`src/rtl/decoder_pkg.sv`:
```
// Shared types and constants for the 4-to-16 streaming one-hot decoder.
package decoder_pkg;

  localparam int unsigned DEC_WIDTH_IN  = 4;
  localparam int unsigned DEC_WIDTH_OUT = 16;

  typedef enum logic [1:0] {
    PASS  = 2'd0,
    DRAIN = 2'd1,
    SCAN  = 2'd2
  } dec_state_e;

  typedef logic [DEC_WIDTH_IN-1:0]  dec_idx_t;
  typedef logic [DEC_WIDTH_OUT-1:0] dec_onehot_t;

endpackage

```
`src/rtl/decoder416_stream_skid_buffer.sv`:
```
// Generic two-entry valid/ready buffer (output register plus one skid slot)
// with a registered ready that the owner can gate off via allow_i.
module skid_buffer #(
  parameter int unsigned DATA_W = 4
) (
  input  logic              clk,
  input  logic              rst_n,
  input  logic              allow_i,
  input  logic              in_valid_i,
  output logic              in_ready_o,
  input  logic [DATA_W-1:0] in_data_i,
  output logic              out_valid_o,
  input  logic              out_ready_i,
  output logic [DATA_W-1:0] out_data_o,
  output logic              skid_full_o
);

  logic              out_valid_q, out_valid_d;
  logic [DATA_W-1:0] out_data_q,  out_data_d;
  logic              skid_valid_q, skid_valid_d;
  logic [DATA_W-1:0] skid_data_q,  skid_data_d;
  logic              ready_q, ready_d;
  logic              accept, pop;

  assign accept = in_valid_i && ready_q;
  assign pop    = out_valid_q && out_ready_i;

  // ready_q tracks !skid_valid_q, so an accept never coincides with a full skid
  always_comb begin
    out_valid_d  = out_valid_q;
    out_data_d   = out_data_q;
    skid_valid_d = skid_valid_q;
    skid_data_d  = skid_data_q;
    if (pop) begin
      if (skid_valid_q) begin
        out_data_d   = skid_data_q;
        skid_valid_d = 1'b0;
      end else if (accept) begin
        out_data_d = in_data_i;
      end else begin
        out_valid_d = 1'b0;
      end
    end else if (accept) begin
      if (!out_valid_q) begin
        out_valid_d = 1'b1;
        out_data_d  = in_data_i;
      end else begin
        skid_valid_d = 1'b1;
        skid_data_d  = in_data_i;
      end
    end
    ready_d = allow_i && !skid_valid_d;
  end

  always_ff @(posedge clk or negedge rst_n) begin
    if (!rst_n) begin
      out_valid_q  <= 1'b0;
      out_data_q   <= '0;
      skid_valid_q <= 1'b0;
      skid_data_q  <= '0;
      ready_q      <= 1'b0;
    end else begin
      out_valid_q  <= out_valid_d;
      out_data_q   <= out_data_d;
      skid_valid_q <= skid_valid_d;
      skid_data_q  <= skid_data_d;
      ready_q      <= ready_d;
    end
  end

  assign in_ready_o  = ready_q;
  assign out_valid_o = out_valid_q;
  assign out_data_o  = out_data_q;
  assign skid_full_o = skid_valid_q;

endmodule

```
`src/rtl/decoder416_stream.sv`:
```
// Registered 4-to-16 one-hot decoder with valid/ready on both sides and an
// autonomous scan mode that walks a single hot bit across the outputs.
module decoder416_stream
  import decoder_pkg::*;
#(
  parameter  int unsigned WIDTH_IN  = DEC_WIDTH_IN,
  parameter  int unsigned SCAN_LAST = 15,
  localparam int unsigned WIDTH_OUT = 2 ** WIDTH_IN
) (
  input  logic                 clk,
  input  logic                 rst_n,
  input  logic                 inValid,
  output logic                 inReady,
  input  logic [WIDTH_IN-1:0]  dataIn,
  input  logic                 scanEn,
  output logic                 outValid,
  input  logic                 outReady,
  output logic [WIDTH_OUT-1:0] dataOut,
  output logic                 scanActive
);

  if (SCAN_LAST >= WIDTH_OUT) begin : g_bad_scan_last
    $error("SCAN_LAST must be less than 2**WIDTH_IN");
  end

  dec_state_e          state_q, state_d;
  logic [WIDTH_IN-1:0] scan_idx_q, scan_idx_d;

  logic                sb_valid, sb_ready_in, sb_full;
  logic [WIDTH_IN-1:0] sb_data;
  logic                in_scan, out_xfer;
  logic [WIDTH_IN-1:0] out_idx;

  assign in_scan  = (state_q == SCAN);
  assign out_xfer = outValid && outReady;

  skid_buffer #(
    .DATA_W (WIDTH_IN)
  ) u_skid (
    .clk         (clk),
    .rst_n       (rst_n),
    .allow_i     (state_d == PASS),
    .in_valid_i  (inValid),
    .in_ready_o  (sb_ready_in),
    .in_data_i   (dataIn),
    .out_valid_o (sb_valid),
    .out_ready_i (outReady && !in_scan),
    .out_data_o  (sb_data),
    .skid_full_o (sb_full)
  );

  // Mode control: DRAIN empties the buffer before SCAN takes the output
  always_comb begin
    state_d    = state_q;
    scan_idx_d = scan_idx_q;
    unique case (state_q)
      PASS: begin
        if (scanEn) state_d = DRAIN;
      end
      DRAIN: begin
        if (!sb_full && (!sb_valid || out_xfer)) begin
          if (scanEn) begin
            state_d    = SCAN;
            scan_idx_d = '0;
          end else begin
            state_d = PASS;
          end
        end
      end
      SCAN: begin
        if (out_xfer) begin
          scan_idx_d = (scan_idx_q == WIDTH_IN'(SCAN_LAST)) ? '0
                                                            : scan_idx_q + WIDTH_IN'(1);
          if (!scanEn) state_d = PASS;
        end
      end
      default: state_d = PASS;
    endcase
  end

  always_ff @(posedge clk or negedge rst_n) begin
    if (!rst_n) begin
      state_q    <= PASS;
      scan_idx_q <= '0;
    end else begin
      state_q    <= state_d;
      scan_idx_q <= scan_idx_d;
    end
  end

  assign out_idx    = in_scan ? scan_idx_q : sb_data;
  assign outValid   = in_scan || sb_valid;
  assign dataOut    = outValid ? (WIDTH_OUT'(1) << out_idx) : '0;
  assign inReady    = sb_ready_in;
  assign scanActive = in_scan;

endmodule

```
`config.mk`:
```
export PLATFORM = asap7
export DESIGN_NAME = decoder416_stream
export DESIGN_NICKNAME = d
export VERILOG_FILES = /design/src/rtl/decoder_pkg.sv /design/src/rtl/decoder416_stream_skid_buffer.sv /design/src/rtl/decoder416_stream.sv
export SDC_FILE = /design/constraint.sdc
export NUM_CORES = 1
export LEC_CHECK = 0
export ABC_AREA = 1
export BUFFER_PORTS_ARGS = -buffer_cell BUFx2_ASAP7_75t_R
export CAP_MARGIN = 20
export CORE_MARGIN = 2
export CORE_UTILIZATION = 61
export CORNER = WC
export DETAILED_ROUTE_END_ITERATION = 7
export GPL_ROUTABILITY_DRIVEN = 0
export PLACE_DENSITY = 0.88
export REMOVE_ABC_BUFFERS = 1
export SYNTH_ARGS = -nofsm -noshare
export SYNTH_HDL_FRONTEND = slang
export SYNTH_SLANG_ARGS = --single-unit
```
`constraint.sdc`:
```
# times in ps, capacitances in fF
create_clock -name clk -period 760 [get_ports clk]
set_input_delay 114 -clock clk [delete_from_list [all_inputs] [get_ports clk]]
set_output_delay 114 -clock clk [all_outputs]
set_load 2 [all_outputs]
```
# == Yosys cells after proc, flatten, opt, wreduce, memory -nomap -nowiden ==
# Index checks and enable logic that the tools add are counted.
# totals
inputBits,9
out_inout_bits,19
reg_bits,17
elab_cells,65
# op_classes
eq_ne,9
n_reduce_logical,21
n_shift,1
bitwise,1
muxes,25
add_sub_neg,1
# op_table
op,count
2-to-1 mux 4 bit,10
2-to-1 mux 16 bit,1
left shift 1 x 4 -> 16 bit (first input constant),1
2-to-1 mux 2 bit,5
inequality test 2 bit (second input constant),5
AND reduction 3 bit,3
case mux 4 bit (2 select lines),1
2-to-1 mux 1 bit,7
logical AND 1 bit,6
case mux 2 bit (3 select lines),1
nonzero test 2 bit,3
adder 4 x 1 -> 4 bit (second input constant),1
== test 4 bit (second input constant),1
zero test 1 bit,4
zero test 2 bit,2
AND reduction 4 bit,1
== test 2 x 1 -> 1 bit (second input constant),1
== test 2 bit (second input constant),1
logical OR 1 bit,2
inequality test 2 x 1 -> 1 bit (second input constant),1
NOT 1 bit,1

# == Longest topological paths before layout ==
# Gate-level depths: netlist (run 1).
# logic_depth
word_depth,9
mapped_depth,8
depth_no_buf,6

# == Modules after synthesis ==
# A second synthesis (run 1) with hierarchy kept.
# unflattened
hier_cells,167
area_unflattened_um2,21.972
# modules_own_cells
mod,instances,cells_each,seq_area_each_um2,area_each_um2
decoder416_stream,1,99,2.274,12.583
skid_buffer,1,68,4.170,9.390

# == Worst setup path before layout (run 1) ==
# OpenSTA, ideal clock, no wires.
# synth_timing
path_kind,register to output
start,reg state_q[1]
end,out dataOut[10]
setup_slack_ps,286.7
stages_incl_launch_ff,8
required_time_ps,646.0
arrival_ps,359.3
path_cell_list,DFFASRHQNx1 > INVx4 > NAND2x2 > NAND2x1 > OA21x2 > BUFx12f > INVx2 > NOR3x1
# synth_via
elab_chain_cells,4
# synth_lines
element,line,source
"start, declared",decoder416_stream.sv:26,"dec_state_e state_q, state_d;"
"start signal, assigned",decoder416_stream.sv:86,state_q <= state_d;
== test 2 bit (*),decoder416_stream.sv:34,assign in_scan = (state_q == SCAN);
2-to-1 mux 4 bit,decoder416_stream.sv:91,assign out_idx = in_scan ? scan_idx_q : sb_data;
left shift 1 x 4 -> 16 bit,decoder416_stream.sv:93,assign dataOut = outValid ? (WIDTH_OUT'(1) << out_idx) : '0;
2-to-1 mux 16 bit (*),decoder416_stream.sv:93,
"end, declared",decoder416_stream.sv:18,"output logic [WIDTH_OUT-1:0] dataOut,"
# Every way passes the cells marked *; elsewhere a longest branch is shown, timed or not.

# == Final worst setup path (run 1) ==
# layout_timing
start,reg state_q[1]
end,out dataOut[3]
# The elaborated chain is that of the path after synthesis.

==> results of run 1 <==
final cells by class:
class,count,area [um^2]
Inverter,25,1.196
Multi-Input combinational cell,116,12.42
Sequential cell,17,6.444
Timing Repair Buffer,27,1.968
Clock buffer,4,0.2916
Fill cell,142,6.678
Tap cell,40,1.166
Tie cell,17,0.7436
per-stage QoR:
step / setup slack (ps) / hold slack, ps / power [W] / area [um^2]
3_5_place_dp: 219.4 / 101.3 / 0.0001395 / 23.94
6_report: 138.3 / 51.33 / 0.0001490 / 24.23
5_1_grt: 113.2 / 49.88 / 0.0001560 / 24.23
4_1_cts: 137.2 / 51.68 / 0.0001498 / 24.23
3_3_place_gp: 231.4 / 100.6 / 0.0001369 / 23.94
2_1_floorplan: 274.6 / 85.75 / 0.0001230 / 20.81
worst reg2reg max path: stages, from the launching register on:
cell,delay (ps)
DFFASRHQNx1,131
INVx4,32
NAND2x2,53
NAND2x1,64
OAI21x1,61
NAND2x1,26
OAI21x1,20
routing by layer:
metal | routed length, um | up-vias | GRT usage [%]
M3 | 183 | 97 | 9.872
M2 | 137 | 781 | 10.83
M4 | 35 | 14 | 1.412
M6 | 0 | 0 | 0
M1 | - | 585 | -
M7 | 0 | - | 0
M5 | 12 | 0 | 1.985
power breakdown:
group          leakage (nW)  total [W]  internal [W]  switching (W)
Clock                  3.77  0.0000103    0.00000416     0.00000618
Combinational           186  0.0000991     0.0000330      0.0000659
Sequential             37.5  0.0000396     0.0000304     0.00000921
Total                   228   0.000149     0.0000675      0.0000813
synthesized netlist by cell type:
library cell and count:
NAND2x2 3, OA21x2 2, DFFASRHQNx1 17, NOR2x1 10, AOI21x1 2, BUFx2 1, NAND2x1 39, XOR2x2 1
AND3x1 5, TIEHIx1 1, AOI22x1 1, INVx1 22, INVx2 1, AO21x1 9, AND2x2 3, INVx4 2
NOR3x1 16, BUFx3 2, NOR2x2 3, OR3x1 5, OAI21x1 16, BUFx12f 1, NAND3x1 1
path summary, 6_finish.rpt:
kind,startpoint,to,depth (start not counted)
hold / removal,rst_n,u_skid.skid_data_q[3],1
setup reg to reg,state_q[1],u_skid.out_data_o[1],6
max in group asynchronous,rst_n,scan_idx_q[1],1
setup / recovery,state_q[1],dataOut[3],7
min in group clk,inValid,u_skid.out_valid_o,3
hold reg to reg,u_skid.skid_data_q[2],u_skid.skid_data_q[2],2
sequential cells by signal (all words and copies together) (netlist names):
register and cells:
u_skid.skid_full_o 1, u_skid.in_ready_o 1, u_skid.out_data_o 4, u_skid.skid_data_q 4, u_skid.out_valid_o 1, scan_idx_q 4
state_q 2
kinds of logic (layout without fill, tap and decap cells):
| family | after synthesis | count (layout) | synth area share, % |
|---|---|---|---|
| XOR/XNOR | 1 | 1 | 0.7779 |
| AND/OR/NAND/NOR | 85 | 85 | 43.78 |
| flip-flops | 17 | 17 | 31.26 |
| buffers and inverters | 29 | 56 | 8.274 |
| other | 1 | 17 | 0.2122 |
| AO/OA/AOI/OAI | 30 | 30 | 15.70 |
==> metrics.yaml, run 1 <==
routing:
  drc_errors: 0
  wl_per_cell_um: 1.500
  firstDrtPassIters: 2
  first_iter_violations: 35
  antenna_left: 0
  finalWirelength_um: 369
  num_vias: 1477
  viasPerCell: 6.004
run_status:
  status: "completed"
finish:
  nNetsFinal: 216
  utilization_pct: 78.40
  drive_gt1_share_pct: 22.33
  syn_to_final_growth_pct: 17.54
  layout_commonest_cell: "NAND2x1"
  fin_cells: 246
  layout_common_cells: "NAND2x1 (39), BUFx2 (31), INVx1 (22)"
  diodes: 0
place:
  place.port_buffers: 27
  placed_cells: 242
  dp_hpwl_um: 313.3
critical_path:
  critPathTopFamily: "buffers and inverters"
  path_buf_inv: 3
  crit_path_max_incr_delay_ps: 131
  cp_cell_sequence: "INVx4, NAND2x2, NAND2x1, OA21x2, INVx2, NOR3x1, BUFx2"
  rrSetupSlack_ps: 347
  crit_required_ps: 646
  slowest_stage: "DFFASRHQNx1"
  crit_fanout: 9
  worstPathArrival_ps: 508
  path_class: "reg2out"
  critPathLaunchType: "flop"
  cp-end-kind: "output pin"
synth:
  yosys_warnings: 1
  synthTopCellsByArea: "DFFASRHQNx1 (31%), NAND2x1 (17%), NOR3x1 (12%)"
  syn-instance-count: 163
  avgSynthCellArea_um2: 0.1265
  ys_ff_latch: 17
  netlist.area_leader.share_pct: 31.26
  ys_types: 23
  yosys.area.top_type: "DFFASRHQNx1"
  ys_seq_area_share_pct: 31.26
  synth_area_um2: 20.62
clock_tree:
  cts_setup_buffers: 0
  cts_inserted_buffers: 3
  cts_tree: "done"
  cts.repair.resized: 0
  cts-root-buf: "BUFx2"
  holdBufCountCts: 0
  clk_pin_slew_ps: 44
  clock_latency_ps: 67
  clockBufferDepth: 2
  h-tree-depth: 1
  clock_sinks: 17
global_routing:
  track_usage_pct: 4.966
  grt_pass1_vias: 1421
  grt_pass1_wl_um: 642
  grt_overflow_total: 0
  grt_max_degree: 18
timing:
  slew_viol_final: 0
  fmax_ghz: 1.608
  setup_violations: 0
  tns_ps: 0
  relSlewSlack_pct: 52.57
  post-route-min-period_ps: 621.7
  hold_viol: 0
  tightestPinTransition_ps: 151.8
  finalCritPeriodShare_pct: 81.81
  rsz0062_at_grt: "no"
  skew_ps: 5.969
pwr:
  ir_worst_vdd_mv: 3.739
  p_leak_nw: 227.6
  powerDensity_nw_per_um2: 6151
hold_path:
  hold_path.class: "in2async"
die:
  die-height_um: 9.813
  rows: 20
  io_pins: 28
  initial_core_util_pct: 66.70
  die_x_um: 9.813
  core_area_um2: 30.91
  fp.dieArea_um2: 96.30
flow_run:
  maxCapViolCount: 0
No activity file was read; power rests on OpenSTA's default activity.
==> inputs of run 2 (changes only) <==
--- a/config.mk
+++ b/config.mk
@@ -9,11 +9,11 @@
 export BUFFER_PORTS_ARGS = -buffer_cell BUFx2_ASAP7_75t_R
 export CAP_MARGIN = 20
 export CORE_MARGIN = 2
-export CORE_UTILIZATION = 61
+export CORE_UTILIZATION = 51
 export CORNER = WC
 export DETAILED_ROUTE_END_ITERATION = 7
 export GPL_ROUTABILITY_DRIVEN = 0
-export PLACE_DENSITY = 0.88
+export PLACE_DENSITY = 0.79
 export REMOVE_ABC_BUFFERS = 1
 export SYNTH_ARGS = -nofsm -noshare
 export SYNTH_HDL_FRONTEND = slang
==> constraint.sdc (replaced) <==
# times in ps, capacitances in fF
create_clock -name clk -period 510 [get_ports clk]
set_input_delay 76.5 -clock clk [delete_from_list [all_inputs] [get_ports clk]]
set_output_delay 76.5 -clock clk [all_outputs]
set_load 2 [all_outputs]
==> run 2 against run 1 <==
Against the previous run:
- the run now ends with negative setup slack unresolved
- worst hold slack got worse by 37 ps
- register-to-register slack got worse by 270 ps
- design area up 8.6%
- global-route usage fell by 0.52 points
- clock skew is 1.5 ps higher
- via count is essentially flat
- non-clock buffer count is 11 higher
- sequential cell count unchanged
- sequential share of layout area fell by 2.1 points
- combinational power rose by 80%
- core utilization down 7.7 points
- die area rose by 11%
==> metrics.yaml, run 2 (same netlist as run 1, synthesis figures left out) <==
global_routing:
  grt_overflow_total: 0
  grt_pass1_vias: 1442
  grt_max_degree: 18
  grt_pass1_wl_um: 653
  track_usage_pct: 4.449
die:
  io_pins: 28
  die-height_um: 10.36
  die_x_um: 10.36
  core_area_um2: 37.21
  initial_core_util_pct: 55.41
  rows: 22
  fp.dieArea_um2: 107.3
run_status:
  violations: "negative setup slack"
  status: "finished with violations"
critical_path:
  cp_cell_sequence: "INVx4, NAND2x2, NAND2x2, AND2x4, NAND2x2, NOR3x1, BUFx3"
  crit_path_max_incr_delay_ps: 126
  path_class: "reg2out"
  critPathLaunchType: "flop"
  cp-end-kind: "output pin"
  path_buf_inv: 2
  crit_fanout: 8
  rrSetupSlack_ps: 77
  critPathTopFamily: "simple AND/OR/NAND/NOR gates"
  worstPathArrival_ps: 438
  cp_common_cell: "NAND2x2"
  crit_required_ps: 434
  slowest_stage: "DFFASRHQNx1"
place:
  place.port_buffers: 27
  dp_hpwl_um: 317.2
  place_area_um2: 24.14
routing:
  wl_m3_um: 212
  drt-m2-wl_um: 147
  viasPerCell: 5.663
  first_iter_violations: 48
  firstDrtPassIters: 4
  wl_m4_um: 29
  num_vias: 1478
  drc_errors: 0
  finalWirelength_um: 396
  wl_per_cell_um: 1.517
  antenna_left: 0
timing:
  slew_viol_final: 0
  tns_ps: -15.20
  relSlewSlack_pct: 55.53
  setup_violations: 7
  post-route-min-period_ps: 514.0
  finalCritPeriodShare_pct: 100.8
  rsz0062_at_grt: "yes"
  tightestPinTransition_ps: 142.3
  worst_slack_ps: -4.030
  hold_viol: 0
  skew_ps: 7.480
  fmax_ghz: 1.945
finish:
  final_area_um2: 26.32
  drive_gt1_share_pct: 30.88
  nNetsFinal: 227
  fillers: 205
  layout_common_cells: "NAND2x1 (29), BUFx2 (23), INVx1 (22)"
  syn_to_final_growth_pct: 27.65
  utilization_pct: 70.73
  diodes: 0
  layout_commonest_cell: "NAND2x1"
pwr:
  ir_worst_vdd_mv: 2.923
  p_leak_nw: 272.6
  p_switching_w: 0.0001325
  p_total_w: 0.0002525
  seqPwrFrac_pct: 23.2
  powerDensity_nw_per_um2: 9595
  swShare_pct: 52.48
  pwr-share-comb_pct: 70.6
  clock_power_share_pct: 6.1
  power_report.internal_total_w: 0.0001197
clock_tree:
  cts_tree: "done"
  holdBufCountCts: 0
  clockBufferDepth: 2
  clock_latency_ps: 66
  clock_sinks: 17
  h-tree-depth: 1
  clk_pin_slew_ps: 48
  cts-root-buf: "BUFx2"
  cts_inserted_buffers: 3
hold_path:
  hold_path.class: "in2async"
flow_run:
  maxCapViolCount: 0
[run 2: changes by cell type in the layout (fill, tap and decap cells not counted)]
cell | before | now
AND2x2 | 3 | 1
AND2x4 | 0 | 2
BUFx2 | 31 | 23
BUFx3 | 0 | 16
BUFx6f | 0 | 3
INVx2 | 1 | 0
INVx3 | 0 | 1
NAND2x1 | 39 | 29
NAND2x2 | 3 | 13
[run 2: final timing paths]
| kind | depth (start not counted) | end | start |
|---|---|---|---|
| min reg2reg | 2 | u_skid.skid_data_q[0] | u_skid.skid_data_q[0] |
| max reg2reg | 7 | u_skid.out_data_o[2] | state_q[1] |
| min in group clk | 3 | u_skid.out_valid_o | inValid |
| max | 7 | dataOut[15] | state_q[1] |
| min | 1 | scan_idx_q[3] | rst_n |
| max in group asynchronous | 1 | u_skid.skid_data_q[1] | rst_n |
[run 2: worst reg2reg max path: stages, from the launching register on]
cell and delay [ps]:
DFFASRHQNx1 126, INVx4 23, NAND2x2 53, BUFx2 53
NAND2x1 45, OAI21x1 58, NAND2x1 27, OAI21x1 20
[run 2: layer usage]
metal	up-vias	part of all wire, %	global-route usage [%]
M6	0	0	0
M5	0	1.8	1.024
M4	10	7.3	1.329
M2	794	37	9.547
M3	67	54	9.480
M1	607	-	-
M7	-	0	0
[run 2: timing repair]
action / in CTS / in global routing
pin swaps: 19 / 7
endpoints found under the setup margin: 16 / 16
gates resized for setup: 23 / 8
setup buffers: 7 / 3
[run 2: stage by stage]
step / cells / worst slack, ps / hold slack, ps
after floorplan: 175 / 62.06 / 48.25
after global placement: 247 / 30.89 / 98.88
after detailed placement: 247 / 19.67 / 98.87
after CTS: 258 / -2.462 / 14.53
after global routing: 261 / -21.38 / 12.69
final: 261 / -4.030 / 13.88
[run 2: power by group through the flow]
| stage | clock network (W) | registers (W) | logic (W) |
|---|---|---|---|
| global route | 0.0000168 | 0.0000595 | 0.000187 |
| CTS | 0.0000157 | 0.0000586 | 0.000175 |
| global placement | 0 | 0.0000598 | 0.000146 |
| finish | 0.0000155 | 0.0000587 | 0.000178 |
| detailed placement | 0 | 0.0000602 | 0.000149 |
| floorplan | 0 | 0.0000584 | 0.000125 |
[run 2: cell type report]
type / instances / area [um^2] / share of cell area (%)
Multi-Input combinational cell: 116 / 13.12 / 49.86
Sequential cell: 17 / 6.444 / 24.49
Timing Repair Buffer: 38 / 3.222 / 12.24
Tie cell: 17 / 0.7436 / 2.825
Inverter: 25 / 1.210 / 4.598
Clock buffer: 4 / 0.2916 / 1.108
Tap cell: 44 / 1.283 / 4.875
==> inputs of run 3 (changes only) <==
--- a/config.mk
+++ b/config.mk
@@ -8,12 +8,13 @@
 export ABC_AREA = 1
 export BUFFER_PORTS_ARGS = -buffer_cell BUFx2_ASAP7_75t_R
 export CAP_MARGIN = 20
-export CORE_MARGIN = 2
-export CORE_UTILIZATION = 51
+export CELL_PAD_IN_SITES_DETAIL_PLACEMENT = 1
+export CELL_PAD_IN_SITES_GLOBAL_PLACEMENT = 1
+export CORE_UTILIZATION = 44
 export CORNER = WC
 export DETAILED_ROUTE_END_ITERATION = 7
 export GPL_ROUTABILITY_DRIVEN = 0
-export PLACE_DENSITY = 0.79
+export PLACE_DENSITY = 0.82
 export REMOVE_ABC_BUFFERS = 1
 export SYNTH_ARGS = -nofsm -noshare
 export SYNTH_HDL_FRONTEND = slang
==> constraint.sdc (replaced) <==
# times in ps, capacitances in fF
create_clock -name clk -period 480 [get_ports clk]
set_input_delay 72 -clock clk [delete_from_list [all_inputs] [get_ports clk]]
set_output_delay 72 -clock clk [all_outputs]
set_load 2 [all_outputs]
==> run 3 against run 2 <==
Against the previous run:
- the run still ends with negative setup slack unresolved
- critical path depth fell by 1
- wire length up 22%
- sequential power grew 6.5%
- non-clock buffer count grew 9
- clock-buffer cell count unchanged
- cell count is 5.7% higher
- core utilization decreased by 11 points
- sequential cell count is the same
- sequential share of layout area decreased by 0.86 points
- worst hold slack lost 4.2 ps
==> metrics.yaml, run 3 (same netlist as run 1, synthesis figures left out) <==
run_status:
  status: "finished with violations"
  violations: "negative setup slack"
critical_path:
  crit_required_ps: 408
  critPathLaunch: "state_q[0]"
  crit_fanout: 8
  worstSetupEndpoint: "dataOut[9]"
  path_class: "reg2out"
  rrSetupSlack_ps: 28
  crit-reg2reg-launch: "state_q[1]"
  rr_endpoint: "u_skid.out_data_o[2]"
  cp-end-kind: "output pin"
  critPathLaunchType: "flop"
  r2r_cells: 7
  worstPathArrival_ps: 449
clock_tree:
  clock_sinks: 17
  cts-root-buf: "BUFx2"
  cts_tree: "done"
  h-tree-depth: 1
  clk_pin_slew_ps: 47
  cts_inserted_buffers: 3
  clock_latency_ps: 68
  holdBufCountCts: 0
  clockBufferDepth: 2
flow_run:
  maxCapViolCount: 0
global_routing:
  grt_pass1_vias: 1604
  grt_max_degree: 18
  track_usage_pct: 8.358
  grt_overflow_total: 0
  grt_pass1_wl_um: 792
die:
  io_pins: 28
  die-height_um: 8.845
  core_area_um2: 45.93
  initial_core_util_pct: 44.89
  fp.dieArea_um2: 78.23
  die_x_um: 8.845
  rows: 25
place:
  dp_hpwl_um: 359.5
  dp_slack_ps: 5.638
  place_area_um2: 24.55
  place.port_buffers: 27
timing:
  tightestPinTransition_ps: 134.4
  whs_ps: 9.696
  finalCritPeriodShare_pct: 108.6
  skew_ps: 5.279
  relSlewSlack_pct: 58.00
  post-route-min-period_ps: 521.2
  fmax_ghz: 1.918
  rsz0062_at_grt: "yes"
  slew_viol_final: 0
  worst_slack_ps: -41.25
  hold_viol: 0
  setup_violations: 16
finish:
  utilization_pct: 59.40
  layout_commonest_cell: "NAND2x1"
  layout_common_cells: "NAND2x1 (29), BUFx2 (24), BUFx3 (24)"
  syn_to_final_growth_pct: 32.32
  final_area_um2: 27.28
  diodes: 0
  drive_gt1_share_pct: 33.63
  nNetsFinal: 236
hold_path:
  hold_path.class: "in2async"
routing:
  antenna_left: 0
  finalWirelength_um: 485
  num_vias: 1538
  wl_per_cell_um: 1.757
  drc_errors: 0
  wl_m4_um: 30
  first_iter_violations: 8
  firstDrtPassIters: 2
  wl_m3_um: 284
  viasPerCell: 5.572
  drt-m2-wl_um: 159
pwr:
  powerDensity_nw_per_um2: 10320
  ir_worst_vdd_mv: 2.077
  p_total_w: 0.0002815
  p_leak_nw: 286.8
[run 3: critical path, stage by stage, from the launching register on]
cell         delay, ps
DFFASRHQNx1        134
NAND2x2             74
NAND2x2             32
AND2x4              41
NAND2x2             32
NOR3x1              31
BUFx3               35
[run 3: layout make-up]
class	instances	area [um^2]
fill	343	18.65
multi-input combinational	116	13.12
sequential	17	6.444
timing repair buffer	47	3.995
tap	50	1.458
inverter	25	1.225
tie	17	0.7436
clock buffer	4	0.2916
[run 3: report_power, final]
| part | internal [W] | total, W | switching (W) |
|---|---|---|---|
| Clock | 0.00000660 | 0.0000171 | 0.0000105 |
| Sequential | 0.0000481 | 0.0000625 | 0.0000144 |
| Combinational | 0.0000793 | 0.000202 | 0.000122 |
[run 3: timing repair]
item	CTS	global route
setup buffers	17	2
pin swaps	25	10
endpoints found under the setup margin	16	18
gates resized for setup	43	1
[run 3: layer usage]
layer | track usage, % | share of wire [%] | vias to the layer above
M3 | 20.04 | 59 | 65
M1 | - | - | 625
M2 | 14.99 | 33 | 838
M7 | 0 | 0 | -
M5 | 2.455 | 2.1 | 0
M4 | 2.343 | 6.2 | 10
M6 | 0 | 0 | 0
[run 3: how the worst min path moves through the flow]
stage          start  cells after the start             to  slack (ps)
2_1_floorplan  rst_n                      0  scan_idx_q[0]          44
3_3_place_gp   rst_n                      1  scan_idx_q[3]          95
3_5_place_dp   rst_n                      1  scan_idx_q[3]          96
4_1_cts        rst_n                      1  scan_idx_q[3]           9
5_1_grt        rst_n                      1  scan_idx_q[3]           9
6_report       rst_n                      1  scan_idx_q[3]          10
[run 3: through the flow]
stage                     TNS (ps)  cells
final                       -564.4    276
after global routing        -829.3    276
after CTS                   -509.4    276
after detailed placement         0    256
after global placement           0    256
after floorplan                  0    175
